===== src/rtl/wn_pdcchrx_frequencyoffset_avg_if.sv =====
// wn_pdcchrx_frequencyoffset_avg_if: config, correlation-in and average-out AXI-Stream bundle
interface wn_pdcchrx_frequencyoffset_avg_if #(parameter int DW = 24, parameter int CW = 8);
    logic [CW-1:0]   config_in_tdata;
    logic            config_in_tvalid;
    logic            config_in_tready;
    logic [2*DW-1:0] data_in_tdata;
    logic            data_in_tvalid;
    logic            data_in_tready;
    logic            data_in_tlast;
    logic [2*DW-1:0] data_out_tdata;
    logic            data_out_tvalid;
    logic            data_out_tready;
    logic            data_out_tlast;
    logic [1:0]      data_out_tuser;
    modport slave (
        input  config_in_tdata, config_in_tvalid, data_in_tdata, data_in_tvalid, data_in_tlast, data_out_tready,
        output config_in_tready, data_in_tready, data_out_tdata, data_out_tvalid, data_out_tlast, data_out_tuser
    );
    modport master (
        output config_in_tdata, config_in_tvalid, data_in_tdata, data_in_tvalid, data_in_tlast, data_out_tready,
        input  config_in_tready, data_in_tready, data_out_tdata, data_out_tvalid, data_out_tlast, data_out_tuser
    );
endinterface


===== src/rtl/wn_pdcchrx_frequencyoffset_avg.sv =====
// wn_pdcchrx_frequencyoffset_avg: accumulates N complex correlations, rounds, shifts and saturates the sum
module wn_pdcchrx_frequencyoffset_avg #(
    parameter int DW = 24,
    parameter int CW = 8
) (
    input logic clk,
    input logic rst,
    wn_pdcchrx_frequencyoffset_avg_if.slave io
);
    localparam int AW = DW + 4;
    typedef enum logic [1:0] {IDLE, ACCUM, OUTPUT} state_t;
    state_t state;
    logic signed [AW-1:0] acc_re, acc_im, sum_re, sum_im;
    logic [3:0] cnt, n_m1, shift;
    logic [DW:0] res_re, res_im;
    logic last_beat, mism, cfg_rdy, dat_rdy, out_valid, out_last;
    logic [2*DW-1:0] out_data;
    logic [1:0] out_user;
    // returns {saturated, value}; one extra bit keeps the rounding add from wrapping
    function automatic logic [DW:0] rnd_sat(input logic signed [AW-1:0] a, input logic [3:0] sh);
        logic signed [AW:0] r;
        logic sat;
        r = (AW+1)'(a) + ((sh == 4'd0) ? '0 : (AW+1)'(1) << (sh - 4'd1));
        r = r >>> sh;
        sat = !(&r[AW:DW-1] || !(|r[AW:DW-1]));
        return {sat, sat ? {r[AW], {(DW-1){~r[AW]}}} : r[DW-1:0]};
    endfunction
    always_comb begin
        sum_re = acc_re + AW'($signed(io.data_in_tdata[DW-1:0]));
        sum_im = acc_im + AW'($signed(io.data_in_tdata[2*DW-1:DW]));
        last_beat = io.data_in_tlast || cnt == n_m1;
        mism = io.data_in_tlast ^ (cnt == n_m1);
        res_re = rnd_sat(sum_re, shift);
        res_im = rnd_sat(sum_im, shift);
    end
    always_ff @(posedge clk) begin
        if (rst) begin
            state <= IDLE;
            acc_re <= '0;
            acc_im <= '0;
            cnt <= '0;
            n_m1 <= '0;
            shift <= '0;
            cfg_rdy <= 1'b0;
            dat_rdy <= 1'b0;
            out_valid <= 1'b0;
            out_last <= 1'b0;
            out_data <= '0;
            out_user <= '0;
        end else begin
            case (state)
                IDLE: begin
                    cfg_rdy <= 1'b1;
                    if (cfg_rdy && io.config_in_tvalid) begin
                        n_m1 <= io.config_in_tdata[3:0];
                        shift <= io.config_in_tdata[7:4];
                        acc_re <= '0;
                        acc_im <= '0;
                        cnt <= '0;
                        cfg_rdy <= 1'b0;
                        dat_rdy <= 1'b1;
                        state <= ACCUM;
                    end
                end
                ACCUM: begin
                    if (io.data_in_tvalid) begin
                        acc_re <= sum_re;
                        acc_im <= sum_im;
                        cnt <= cnt + 4'd1;
                        if (last_beat) begin
                            out_data <= {res_im[DW-1:0], res_re[DW-1:0]};
                            out_user <= {res_im[DW] | res_re[DW], mism};
                            out_valid <= 1'b1;
                            out_last <= 1'b1;
                            dat_rdy <= 1'b0;
                            state <= OUTPUT;
                        end
                    end
                end
                OUTPUT: begin
                    if (io.data_out_tready) begin
                        out_valid <= 1'b0;
                        out_last <= 1'b0;
                        state <= IDLE;
                    end
                end
                default: state <= IDLE;
            endcase
        end
    end
    assign io.config_in_tready = cfg_rdy;
    assign io.data_in_tready = dat_rdy;
    assign io.data_out_tvalid = out_valid;
    assign io.data_out_tlast = out_last;
    assign io.data_out_tdata = out_data;
    assign io.data_out_tuser = out_user;
endmodule


===== src/flat_wrapper.sv =====
// flat-port wrapper written by rule: the top's interface ports become plain ports
module wn_pdcchrx_frequencyoffset_avg_flat 
#(
    parameter int DW = 24,
    parameter int CW = 8
)
  (clk, rst, io_config_in_tdata, io_config_in_tvalid, io_data_in_tdata, io_data_in_tvalid, io_data_in_tlast, io_data_out_tready, io_config_in_tready, io_data_in_tready, io_data_out_tdata, io_data_out_tvalid, io_data_out_tlast, io_data_out_tuser);
  wn_pdcchrx_frequencyoffset_avg_if #(.DW(DW), .CW(CW)) io_i ();
  input logic clk;
  input logic rst;
  input wire logic [$bits(io_i.config_in_tdata)-1:0] io_config_in_tdata;
  input wire logic [$bits(io_i.config_in_tvalid)-1:0] io_config_in_tvalid;
  input wire logic [$bits(io_i.data_in_tdata)-1:0] io_data_in_tdata;
  input wire logic [$bits(io_i.data_in_tvalid)-1:0] io_data_in_tvalid;
  input wire logic [$bits(io_i.data_in_tlast)-1:0] io_data_in_tlast;
  input wire logic [$bits(io_i.data_out_tready)-1:0] io_data_out_tready;
  output wire logic [$bits(io_i.config_in_tready)-1:0] io_config_in_tready;
  output wire logic [$bits(io_i.data_in_tready)-1:0] io_data_in_tready;
  output wire logic [$bits(io_i.data_out_tdata)-1:0] io_data_out_tdata;
  output wire logic [$bits(io_i.data_out_tvalid)-1:0] io_data_out_tvalid;
  output wire logic [$bits(io_i.data_out_tlast)-1:0] io_data_out_tlast;
  output wire logic [$bits(io_i.data_out_tuser)-1:0] io_data_out_tuser;
  assign io_i.config_in_tdata = io_config_in_tdata;
  assign io_i.config_in_tvalid = io_config_in_tvalid;
  assign io_i.data_in_tdata = io_data_in_tdata;
  assign io_i.data_in_tvalid = io_data_in_tvalid;
  assign io_i.data_in_tlast = io_data_in_tlast;
  assign io_i.data_out_tready = io_data_out_tready;
  assign io_config_in_tready = io_i.config_in_tready;
  assign io_data_in_tready = io_i.data_in_tready;
  assign io_data_out_tdata = io_i.data_out_tdata;
  assign io_data_out_tvalid = io_i.data_out_tvalid;
  assign io_data_out_tlast = io_i.data_out_tlast;
  assign io_data_out_tuser = io_i.data_out_tuser;
  wn_pdcchrx_frequencyoffset_avg #(.DW(DW), .CW(CW)) u_core (.clk(clk), .rst(rst), .io(io_i));
endmodule

===== config.mk =====
export PLATFORM = asap7
export DESIGN_NAME = wn_pdcchrx_frequencyoffset_avg_flat
export DESIGN_NICKNAME = d
export VERILOG_FILES = /design/src/rtl/wn_pdcchrx_frequencyoffset_avg_if.sv /design/src/rtl/wn_pdcchrx_frequencyoffset_avg.sv /design/src/flat_wrapper.sv
export SDC_FILE = /design/constraint.sdc
export NUM_CORES = 1
export LEC_CHECK = 0
export BUFFER_PORTS_ARGS = -buffer_cell BUFx3_ASAP7_75t_R
export CAP_MARGIN = 20
export CORE_ASPECT_RATIO = 1.2
export CORE_MARGIN = 2.5
export CORE_UTILIZATION = 55
export CORNER = TC
export DETAILED_ROUTE_END_ITERATION = 10
export PLACE_DENSITY = 0.84
export SYNTH_ARGS = -nofsm -noshare
export SYNTH_HDL_FRONTEND = slang
export SYNTH_SLANG_ARGS = --single-unit

===== constraint.sdc =====
# times in ps, capacitances in fF
create_clock -name clk -period 1005 [get_ports clk]
set_input_delay 50.25 -clock clk [delete_from_list [all_inputs] [get_ports clk]]
set_output_delay 50.25 -clock clk [all_outputs]
set_load 1 [all_outputs]

==> results of run 1 <==
worst reg2reg max path: cells and delay by family, from the launching register on:
kind | cells | stage delay [ps]
adder cells (fa/ha/maj) | 2 | 59
flip-flops | 1 | 132
AO/OA/AOI/OAI | 8 | 327
AND/OR/NAND/NOR | 6 | 241
buffers and inverters | 2 | 67
metal layers:
layer	up-vias	global-route usage (%)
M3	1724	22.3
M5	0	2.20
M6	0	0
M4	140	3.04
M7	-	0
M1	8099	-
M2	11800	23.3
layout by cell type (no fill, tap or decap), types with 30 or more instances in the layout:
cell        n
AOI22x1    31
AND3x1    105
OAI21x1    44
AO32x1     64
AOI211x1   35
AND4x1     39
AO22x1     53
OA21x2    115
DFFHQNx1  120
BUFx3     126
AO21x1    145
NAND2x1   113
OR3x1      89
INVx1     165
XOR2x2     36
OA211x2   104
AND2x2    194
NOR2x1     91
OR2x2      72
AOI21x1    35
AO221x1    30
XNOR2x2   107
cell families (layout without fill, tap and decap cells):
logic type / Yosys count / after routing / synth area share (%)
AO/OA/AOI/OAI: 792 / 792 / 39.7
AND/OR/NAND/NOR: 788 / 788 / 29.0
buffers and inverters: 290 / 335 / 6.50
XOR/XNOR: 146 / 146 / 9.23
flip-flops: 123 / 123 / 14.1
adder cells (fa/ha/maj): 25 / 25 / 1.46
worst max path at each step:
stage	cells past startpoint	endpoint	slack, ps
after floorplan	23	u_core.io.data_out_tdata[27]	216
after global placement	18	u_core.io.data_out_tdata[38]	216
after detailed placement	18	u_core.io.data_out_tdata[46]	198
after CTS	18	u_core.io.data_out_tdata[46]	188
after global routing	18	u_core.io.data_out_tdata[46]	151
final	18	u_core.io.data_out_tdata[46]	170
power by group:
group / internal (mW) / leakage (nW) / switching [mW] / total, mW
registers: 0.157 / 27.3 / 0.00778 / 0.164
logic: 0.134 / 208 / 0.156 / 0.290
clock network: 0.154 / 12.3 / 0.0841 / 0.238
total: 0.445 / 247 / 0.248 / 0.692
cell type report:
cell class,instances,area [µm²]
fill,2285,184
tap,172,5.02
clock buffer,22,6.90
inverter,169,7.45
timing repair buffer,134,11.8
clock inverter,10,1.49
multi-input combinational,1751,202
sequential,123,35.9
per-stage QoR:
stage	hold slack (ps)	power [mW]	setup WS, ps	utilization, %	cell area (µm²)
CTS	2.60	0.689	188	59.6	270
floorplan	56.5	0.414	216	-	254
finish	4.96	0.692	170	59.6	270
global route	4.01	0.709	151	59.6	270
detailed placement	60.1	0.454	198	57.6	262
global placement	58.5	0.450	216	57.6	262
sequential cells by signal (all words and copies together), names as in the netlist:
signal	flops
u_core.shift	4
u_core.state	2
u_core.io.config_in_tready	1
u_core.n_m1	4
u_core.acc_im	28
u_core.io.data_in_tready	1
u_core.cnt	4
u_core.io.data_out_tuser	2
u_core.acc_re	28
u_core.io.data_out_tdata	48
u_core.io.data_out_tvalid	1
timing repair:
action                                 CTS  global route
endpoints found under the hold margin    7             0
hold buffers                             5             0
resized for setup                        0             0
setup buffers                            0             0
==> reports/metrics.yaml, run 1 <==
synth_top_area_share_pct: 14.1
dpl.cell_count: 2344
r2r_slack_ps: 170
finalSetupViolCount: 0
cp_slowest_cell: "DFFHQNx2"
path_buf_inv: 2
hold_viol: 0
clock-sinks: 123
vias: 21700
cp_top_family: "compound AO/OA/AOI/OAI gates"
dr.first_iter.drc_count: 631
start_util_pct: 56.0
async_flop_share_pct: 0
yosysSeqAreaShare_pct: 14.1
reg2reg_depth: 18
cp.arrival_ps: 907
worstSetupStartpointType: "register"
io_pins: 116
hold_depth: 3
yosysMostFrequentCell: "AND2x2"
via_per_inst: 9.13
final.min_clock_period_ps: 835
diodes: 0
root_buffer: "BUFx8"
path_clk_slew_ps: 13
cts_max_level: 4
ys.flop_type: "DFFHQNx1"
synth_area_leaders: "DFFHQNx1, XNOR2x2, AND2x2, AO21x1, OA211x2"
worstHoldPathType: "primary input to register"
grt_pass1_vias: 18900
die-width_um: 24.6
drt_wl_total_um: 6500
cap_viol_max_count: 0
finalSetupTns_ps: 0
r2r-end: "u_core.io.data_out_tdata[46]"
grt_pass1_wl_um: 9940
clock_latency_ps: 84
slowest_delay_ps: 132
grt_overflow_total: 0
fp-row-count: 86
area_delta_synth_final_pct: 6.37
skew_ps: 7.91
dieHeight_um: 28.5
track_usage_pct: 10.6
relSlewSlack_pct: 31.4
finalCritPeriodShare_pct: 83.1
cts_buffers: 17
layout.nets: 2264
synth_area_um2: 254
ys_ff_latch: 123
wl_m4_um: 857
syn-num-nets: 2232
grt_setup_unrepaired: "no"
vdd_ir_drop_max_v: 0.00211
fmax_ghz: 1.20
drive_above_1_share_pct: 41.7
yosysTopAreaCell: "DFFHQNx1"
hold_end: "u_core.io.data_out_tdata[47]"
finalNonFillerCells: 2381
synth.avg_cell_area_um2: 0.117
drv_slew: 0
synth_cell_types: 48
timing.rr.start: "u_core.shift[0]"
p_leak_nw: 247
synth_common_cells: "AND2x2, INVx1, AO21x1"
crit_chain: "INVx2 -> AND2x2 -> AND3x1 -> FAx1 -> INVx1 -> FAx1 -> AOI221x1 -> OR4x1 -> AND2x2 -> AO221x1 -> AND3x1 -> OA211x2 -> AO32x1 -> OR5x1 -> OA31x2 -> AO221x2 -> AO22x1 -> AO32x1"
core_um2: 454
worstMarginPinSlew_ps: 220
powerDensity_mw_per_mm2: 2560
critPathRequiredTime_ps: 1077
cts.path.max_buffers: 2
hp-start: "rst"
path_class: "register to register"
m3_length_um: 3270
avgRoutedWirePerCell_um: 2.73
wl_m2_um: 2230
run_status: "finished, final reports clean"
dpl.hpwl_um: 5100
ant_nets: 0
route.detailed.drc: 0
grt_max_degree: 60
top_layer: "M5"
port_buffers: 115
place.gp.congestion: 0.616
end_kind: "register"
worstSetupStartpoint: "u_core.shift[0]"
syn-instance-count: 2164
first_pass_iters: 6
cp_max_fo: 49
die-area_um2: 703
ys_warn_count: 1
cts_tree: "built"
(Power assumes the default switching activity.)
==> run 2, diff against run 1 <==
clock period = 856 ps   (was 1005 ps; I/O delays follow)
==> run 2 against run 1 <==
Die area unchanged; highest routed layer is now M6; wire length rose by 0.37%; count of clock-buffer cells in the layout increased by 1; maximum frequency is 5.0% higher; non-clock buffer count rose by 12.
==> reports/metrics.yaml, run 2 (synthesized netlist as in run 1, its figures left out) <==
cp_max_fo: 62  # +27%
root_buffer: "BUFx8"
totalPowerFinal_mw: 0.817  # +18%
final.min_clock_period_ps: 795  # -39.7 ps
cts_tree: "built"
port_buffers: 115  # unchanged
run_status: "finished, final reports clean"
hold_end: "u_core.io.data_out_tuser[0]"
finalSetupTns_ps: 0  # unchanged
skew_ps: 22.1  # +14.2 ps
finalCritPeriodShare_pct: 92.9  # +9.8 points
first_pass_iters: 5  # -1
grt_setup_unrepaired: "no"
largest_reg_flops: 48  # unchanged
clock-sinks: 123  # unchanged
core_um2: 454  # unchanged
place.gp.congestion: 0.614  # -0.31%
crit_chain: "BUFx10 -> OR4x1 -> INVx1 -> FAx1 -> AOI221x1 -> OR4x1 -> AND2x2 -> AO221x1 -> AND3x1 -> OA211x2 -> AO32x1 -> OR5x1 -> OA31x2 -> AO221x2 -> AO22x1 -> AO32x1"
path_class: "register to register"
end_kind: "register"
r2r_slack_ps: 61  # -109 ps
dr.first_iter.drc_count: 642  # +1.7%
grt_overflow_total: 0  # unchanged
cts_max_level: 4  # unchanged
hold_depth: 4  # +1
ant_nets: 0  # unchanged
dpl.hpwl_um: 5130  # +0.49%
fmax_ghz: 1.26  # +5.0%
worstMarginPinSlew_ps: 218  # -1.44 ps
grt_pass1_vias: 19200  # +1.4%
slowest_delay_ps: 98  # -34 ps
hold_viol: 0  # unchanged
worstSetupStartpointType: "register"
route.detailed.drc: 0  # unchanged
grt_util_m4_pct: 3.45  # +0.42 points
dieHeight_um: 28.5  # unchanged
fp-row-count: 86  # unchanged
clock_latency_ps: 93  # +9 ps
die-area_um2: 703  # unchanged
nFillCells: 2322  # +1.6%
drt_wl_total_um: 6520  # +0.37%
timing.rr.start: "u_core.shift[1]"
via_per_inst: 9.11  # -0.13%
path_clk_slew_ps: 15  # +2 ps
track_usage_pct: 10.6  # +0.046 points
cts_buffers: 17  # unchanged
placed_cell_area_um2: 262  # +0.13%
mostFrequentLayoutCells: "AND2x2, INVx1, AO21x1"
layout.nets: 2276  # +0.53%
critPathRequiredTime_ps: 930  # -148 ps
avgRoutedWirePerCell_um: 2.72  # -0.13%
cts.path.max_buffers: 2  # unchanged
powerDensity_mw_per_mm2: 3010  # +17%
hp-start: "io_data_in_tlast"
diodes: 0  # unchanged
cp_slowest_cell: "DFFHQNx2"
r2r-end: "u_core.io.data_out_tdata[43]"
worstSetupStartpoint: "u_core.shift[1]"
vias: 21800  # +0.37%
drive_above_1_share_pct: 42.0  # +0.32 points
cp_top_family: "compound AO/OA/AOI/OAI gates"
cp.arrival_ps: 869  # -38 ps
start_util_pct: 56.0  # unchanged
final_area_um2: 272  # +0.54%
use_m2_pct: 23.0  # -0.31 points
area_delta_synth_final_pct: 6.95
reg2reg_depth: 16  # -2
finalSetupViolCount: 0  # unchanged
wl_m4_um: 883  # +3.0%
worstHoldPathType: "primary input to register"
drv_slew: 0  # unchanged
grt_pass1_wl_um: 9950  # +0.13%
busiest_layer: "M2"
relSlewSlack_pct: 31.8  # +0.45 points
final_common_cell: "AND2x2"
p_leak_nw: 248  # +0.55%
wl_m2_um: 2170  # -2.5%
cap_viol_max_count: 0  # unchanged
m3_length_um: 3240  # -0.95%
grt_max_degree: 83  # +38%
path_buf_inv: 2  # unchanged
vdd_ir_drop_max_v: 0.00164  # -23%
die-width_um: 24.6  # unchanged
io_pins: 116  # unchanged
use_m3_pct: 21.9  # -0.44 points
## run 2: cell types whose count changed in the layout (fill, tap and decap cells not counted), sizes merged
cell | before | now
BUF | 156 | 169
CKINVDC | 2 | 4
INV | 177 | 174
## run 2: stage by stage
step	cells	worst slack [ps]	utilization [%]	hold slack [ps]
CTS	2389	78.1	59.8	0.521
finish	2393	61.0	59.9	4.32
floorplan	2164	66.8	-	56.5
global placement	2348	102	57.7	58.9
detailed placement	2348	88.6	57.7	59.8
global route	2393	51.7	59.9	4.11
## run 2: worst register-to-register path, delay by kind of cell (launching register included)
family	cells	stage delay (ps)
AO/OA/AOI/OAI	8	327
flip-flops	1	98
AND/OR/NAND/NOR	5	217
buffers and inverters	2	87
adder cells (fa/ha/maj)	1	43
## run 2: worst max-delay path by stage
stage | end | cells after the start
2_1_floorplan | u_core.io.data_out_tdata[27] | 23
3_3_place_gp | u_core.io.data_out_tdata[44] | 19
3_5_place_dp | u_core.io.data_out_tdata[28] | 19
4_1_cts | u_core.io.data_out_tdata[43] | 19
5_1_grt | u_core.io.data_out_tdata[29] | 19
6_report | u_core.io.data_out_tdata[43] | 16
## run 2: cell type report
class / count / area (µm²) / share of cell area, %
Multi-Input combinational cell: 1751 / 202 / 74.2
Sequential cell: 123 / 35.9 / 13.2
Timing Repair Buffer: 146 / 12.8 / 4.69
Inverter: 169 / 7.45 / 2.74
Clock buffer: 23 / 7.10 / 2.61
Tap cell: 172 / 5.02 / 1.85
Clock inverter: 9 / 1.81 / 0.665
## run 2: power breakdown
| part | internal (mW) | switching (mW) |
|---|---|---|
| clock | 0.185 | 0.0971 |
| combinational | 0.159 | 0.185 |
| sequential | 0.184 | 0.00701 |
| total | 0.528 | 0.289 |
## run 2: layer usage
| metal | vias up | share of wire, % |
|---|---|---|
| M7 | - | 0 |
| M3 | 1746 | 50 |
| M4 | 174 | 14 |
| M5 | 6 | 3.5 |
| M6 | 0 | 0.031 |
| M2 | 11800 | 33 |
| M1 | 8122 | - |
## run 2: timing repair
item / 4_1_cts / 5_1_grt
setup buffers: 0 / 0
gates resized for setup: 0 / 0
endpoints found under the hold margin: 7 / 4
hold buffers: 9 / 4
==> run 3, diff against run 2 <==
CELL_PAD_IN_SITES_DETAIL_PLACEMENT = 2   (was not set)
CELL_PAD_IN_SITES_GLOBAL_PLACEMENT = 2   (was not set)
CORE_UTILIZATION = 41   (was 55)
PLACE_DENSITY = 0.93   (was 0.84)
==> run 3 against run 2 <==
Highest routed layer is now M5; total power fell by 1.1%; maximum frequency decreased by 3.9%; sequential power about the same; wire length grew 29%; worst setup slack lost 32 ps; via count rose by 4.1%; first-iteration DRC count shrank 13%; non-clock buffer count decreased by 5; critical path depth increased by 3.
==> reports/metrics.yaml, run 3 (synthesized netlist as in run 1, its figures left out) <==
reg2reg_depth: 19  # +3
worstHoldPathType: "primary input to register"
end_kind: "register"
cap_viol_max_count: 0  # unchanged
cp_max_fo: 23  # -63%
hold_viol: 0  # unchanged
crit_cells: 19  # +3
worstSetupStartpointType: "register"
vdd_ir_drop_max_v: 0.00171  # +4.7%
r2r-end: "u_core.io.data_out_tdata[28]"
finalCritPeriodShare_pct: 96.6  # +3.7 points
layout.nets: 2271  # -0.22%
area_delta_synth_final_pct: 6.75
ant_nets: 0  # unchanged
diodes: 0  # unchanged
drive_above_1_share_pct: 41.9  # -0.13 points
io_pins: 116  # unchanged
finalNonFillerCells: 2416  # +0.96%
final_common_cell: "AND2x2"
root_buffer: "BUFx8"
slowest_delay_ps: 67  # -31 ps
die-width_um: 27.7  # +13%
critPathRequiredTime_ps: 929  # about the same
final.min_clock_period_ps: 827  # +32.0 ps
hold_depth: 4  # unchanged
hold_end: "u_core.state[1]"
run_status: "finished, final reports clean"
cp_slowest_cell: "DFFHQNx1"
grt_setup_unrepaired: "no"
totalPowerFinal_mw: 0.808  # -1.1%
start_util_pct: 41.5  # -14 points
dpl.cell_count: 2378  # +1.3%
dr.first_iter.drc_count: 556  # -13%
cts_max_level: 4  # unchanged
track_usage_pct: 10.8  # +0.22 points
timing.hold.ws_ps: 6.38  # +2.06 ps
cts-resized-gates: 0  # unchanged
fmax_ghz: 1.21  # -3.9%
clock_latency_ps: 84  # -9 ps
port_buffers: 115  # unchanged
cts_tree: "built"
fp-row-count: 100  # +16%
finalSetupViolCount: 0  # unchanged
mostFrequentLayoutCells: "AND2x2, INVx1, AO21x1"
finalSetupTns_ps: 0  # unchanged
p_leak_nw: 247  # -0.59%
dieHeight_um: 32.3  # +13%
place.gp.congestion: 0.597  # -2.8%
timing.rr.start: "u_core.acc_im[0]"
cts.path.max_buffers: 2  # unchanged
via_per_inst: 9.40  # +3.1%
core_um2: 612  # +35%
worstMarginPinSlew_ps: 256  # +37.7 ps
vias: 22700  # +4.1%
relSlewSlack_pct: 20.0  # -12 points
cp.arrival_ps: 900  # +31 ps
avgRoutedWirePerCell_um: 3.48  # +28%
route.detailed.drc: 0  # unchanged
powerDensity_mw_per_mm2: 2980  # -0.94%
drv_slew: 0  # unchanged
first_pass_iters: 4  # -1
dpl.hpwl_um: 6220  # +21%
cts_buffers: 17  # unchanged
grt_max_degree: 53  # -36%
cp_top_family: "compound AO/OA/AOI/OAI gates"
path_clk_slew_ps: 14  # about the same
hp-start: "io_data_out_tready"
path_buf_inv: 3  # +1
largest_reg_flops: 48  # unchanged
fin_util_pct: 44.3  # -16 points
grt_pass1_wl_um: 12400  # +25%
skew_ps: 7.96  # -14.2 ps
path_class: "register to register"
postCtsSetupRepairBufs: 0  # unchanged
die-area_um2: 895  # +27%
clock-sinks: 123  # unchanged
drt_wl_total_um: 8400  # +29%
r2r_slack_ps: 29  # -32 ps
grt_overflow_total: 0  # unchanged
crit_chain: "INVx1 -> AND2x2 -> FAx1 -> INVx1 -> FAx1 -> INVx1 -> FAx1 -> AOI221x1 -> OR4x1 -> AND2x2 -> AO221x1 -> NAND3x1 -> AOI211x1 -> AND3x1 -> OR5x1 -> OA31x2 -> AO221x2 -> AO22x1 -> AO32x1"
grt_pass1_vias: 21100  # +10%
[run 3: cell types whose count changed in the layout (fill, tap and decap cells not counted), sizes merged]
cell,change
CKINVDC,-1
INV,+4
BUF,-8
[run 3: what timing repair did]
item / 4_1_cts / 5_1_grt
setup endpoints to repair: 0 / 0
hold buffers: 6 / 0
endpoints found under the hold margin: 6 / 0
[run 3: layout make-up]
type                    instances  area, µm²
clock buffers                  20       6.07
clock inverters                12       1.85
multi-input cells            1751        202
fillers                      3847        341
inverters                     169       7.45
repair buffers                141       12.4
well taps                     200       5.83
flip-flops and latches        123       35.9
[run 3: power breakdown]
group / switching, mW / leakage (nW) / internal [mW] / total [mW]
registers: 0.00716 / 27.3 / 0.184 / 0.191
logic: 0.197 / 209 / 0.158 / 0.356
clock network: 0.102 / 11.1 / 0.159 / 0.262
total: 0.307 / 247 / 0.501 / 0.808
[run 3: worst max path at each step]
stage                     startpoint                           end
finish              u_core.acc_im[0]  u_core.io.data_out_tdata[28]
CTS                 u_core.acc_im[0]  u_core.io.data_out_tdata[28]
global placement    u_core.acc_im[0]  u_core.io.data_out_tdata[38]
global route        u_core.acc_im[0]  u_core.io.data_out_tdata[28]
detailed placement  u_core.acc_im[0]  u_core.io.data_out_tdata[28]
floorplan            u_core.shift[1]  u_core.io.data_out_tdata[27]
[run 3: worst register-to-register path: cells and delay by family (launching register included)]
kind | cells | stage delay, ps
compound gates | 7 | 298
buf+inv | 3 | 77
simple gates | 6 | 239
fa+ha+maj | 3 | 137
flops | 1 | 67
[run 3: per-stage QoR]
stage	setup slack [ps]	cell area [µm²]
2_1_floorplan	66.8	254
3_3_place_gp	96.7	263
3_5_place_dp	72.8	263
4_1_cts	48.1	271
5_1_grt	18.5	271
6_report	29.0	271
[run 3: metal layers]
metal / wire length, µm / up-vias / global-route usage [%]
M1: - / 8114 / -
M7: 0 / - / 0
M6: 0 / 0 / 0
M5: 287 / 0 / 2.94
M4: 802 / 181 / 2.51
M2: 2990 / 13000 / 23.0
M3: 4320 / 1437 / 23.7
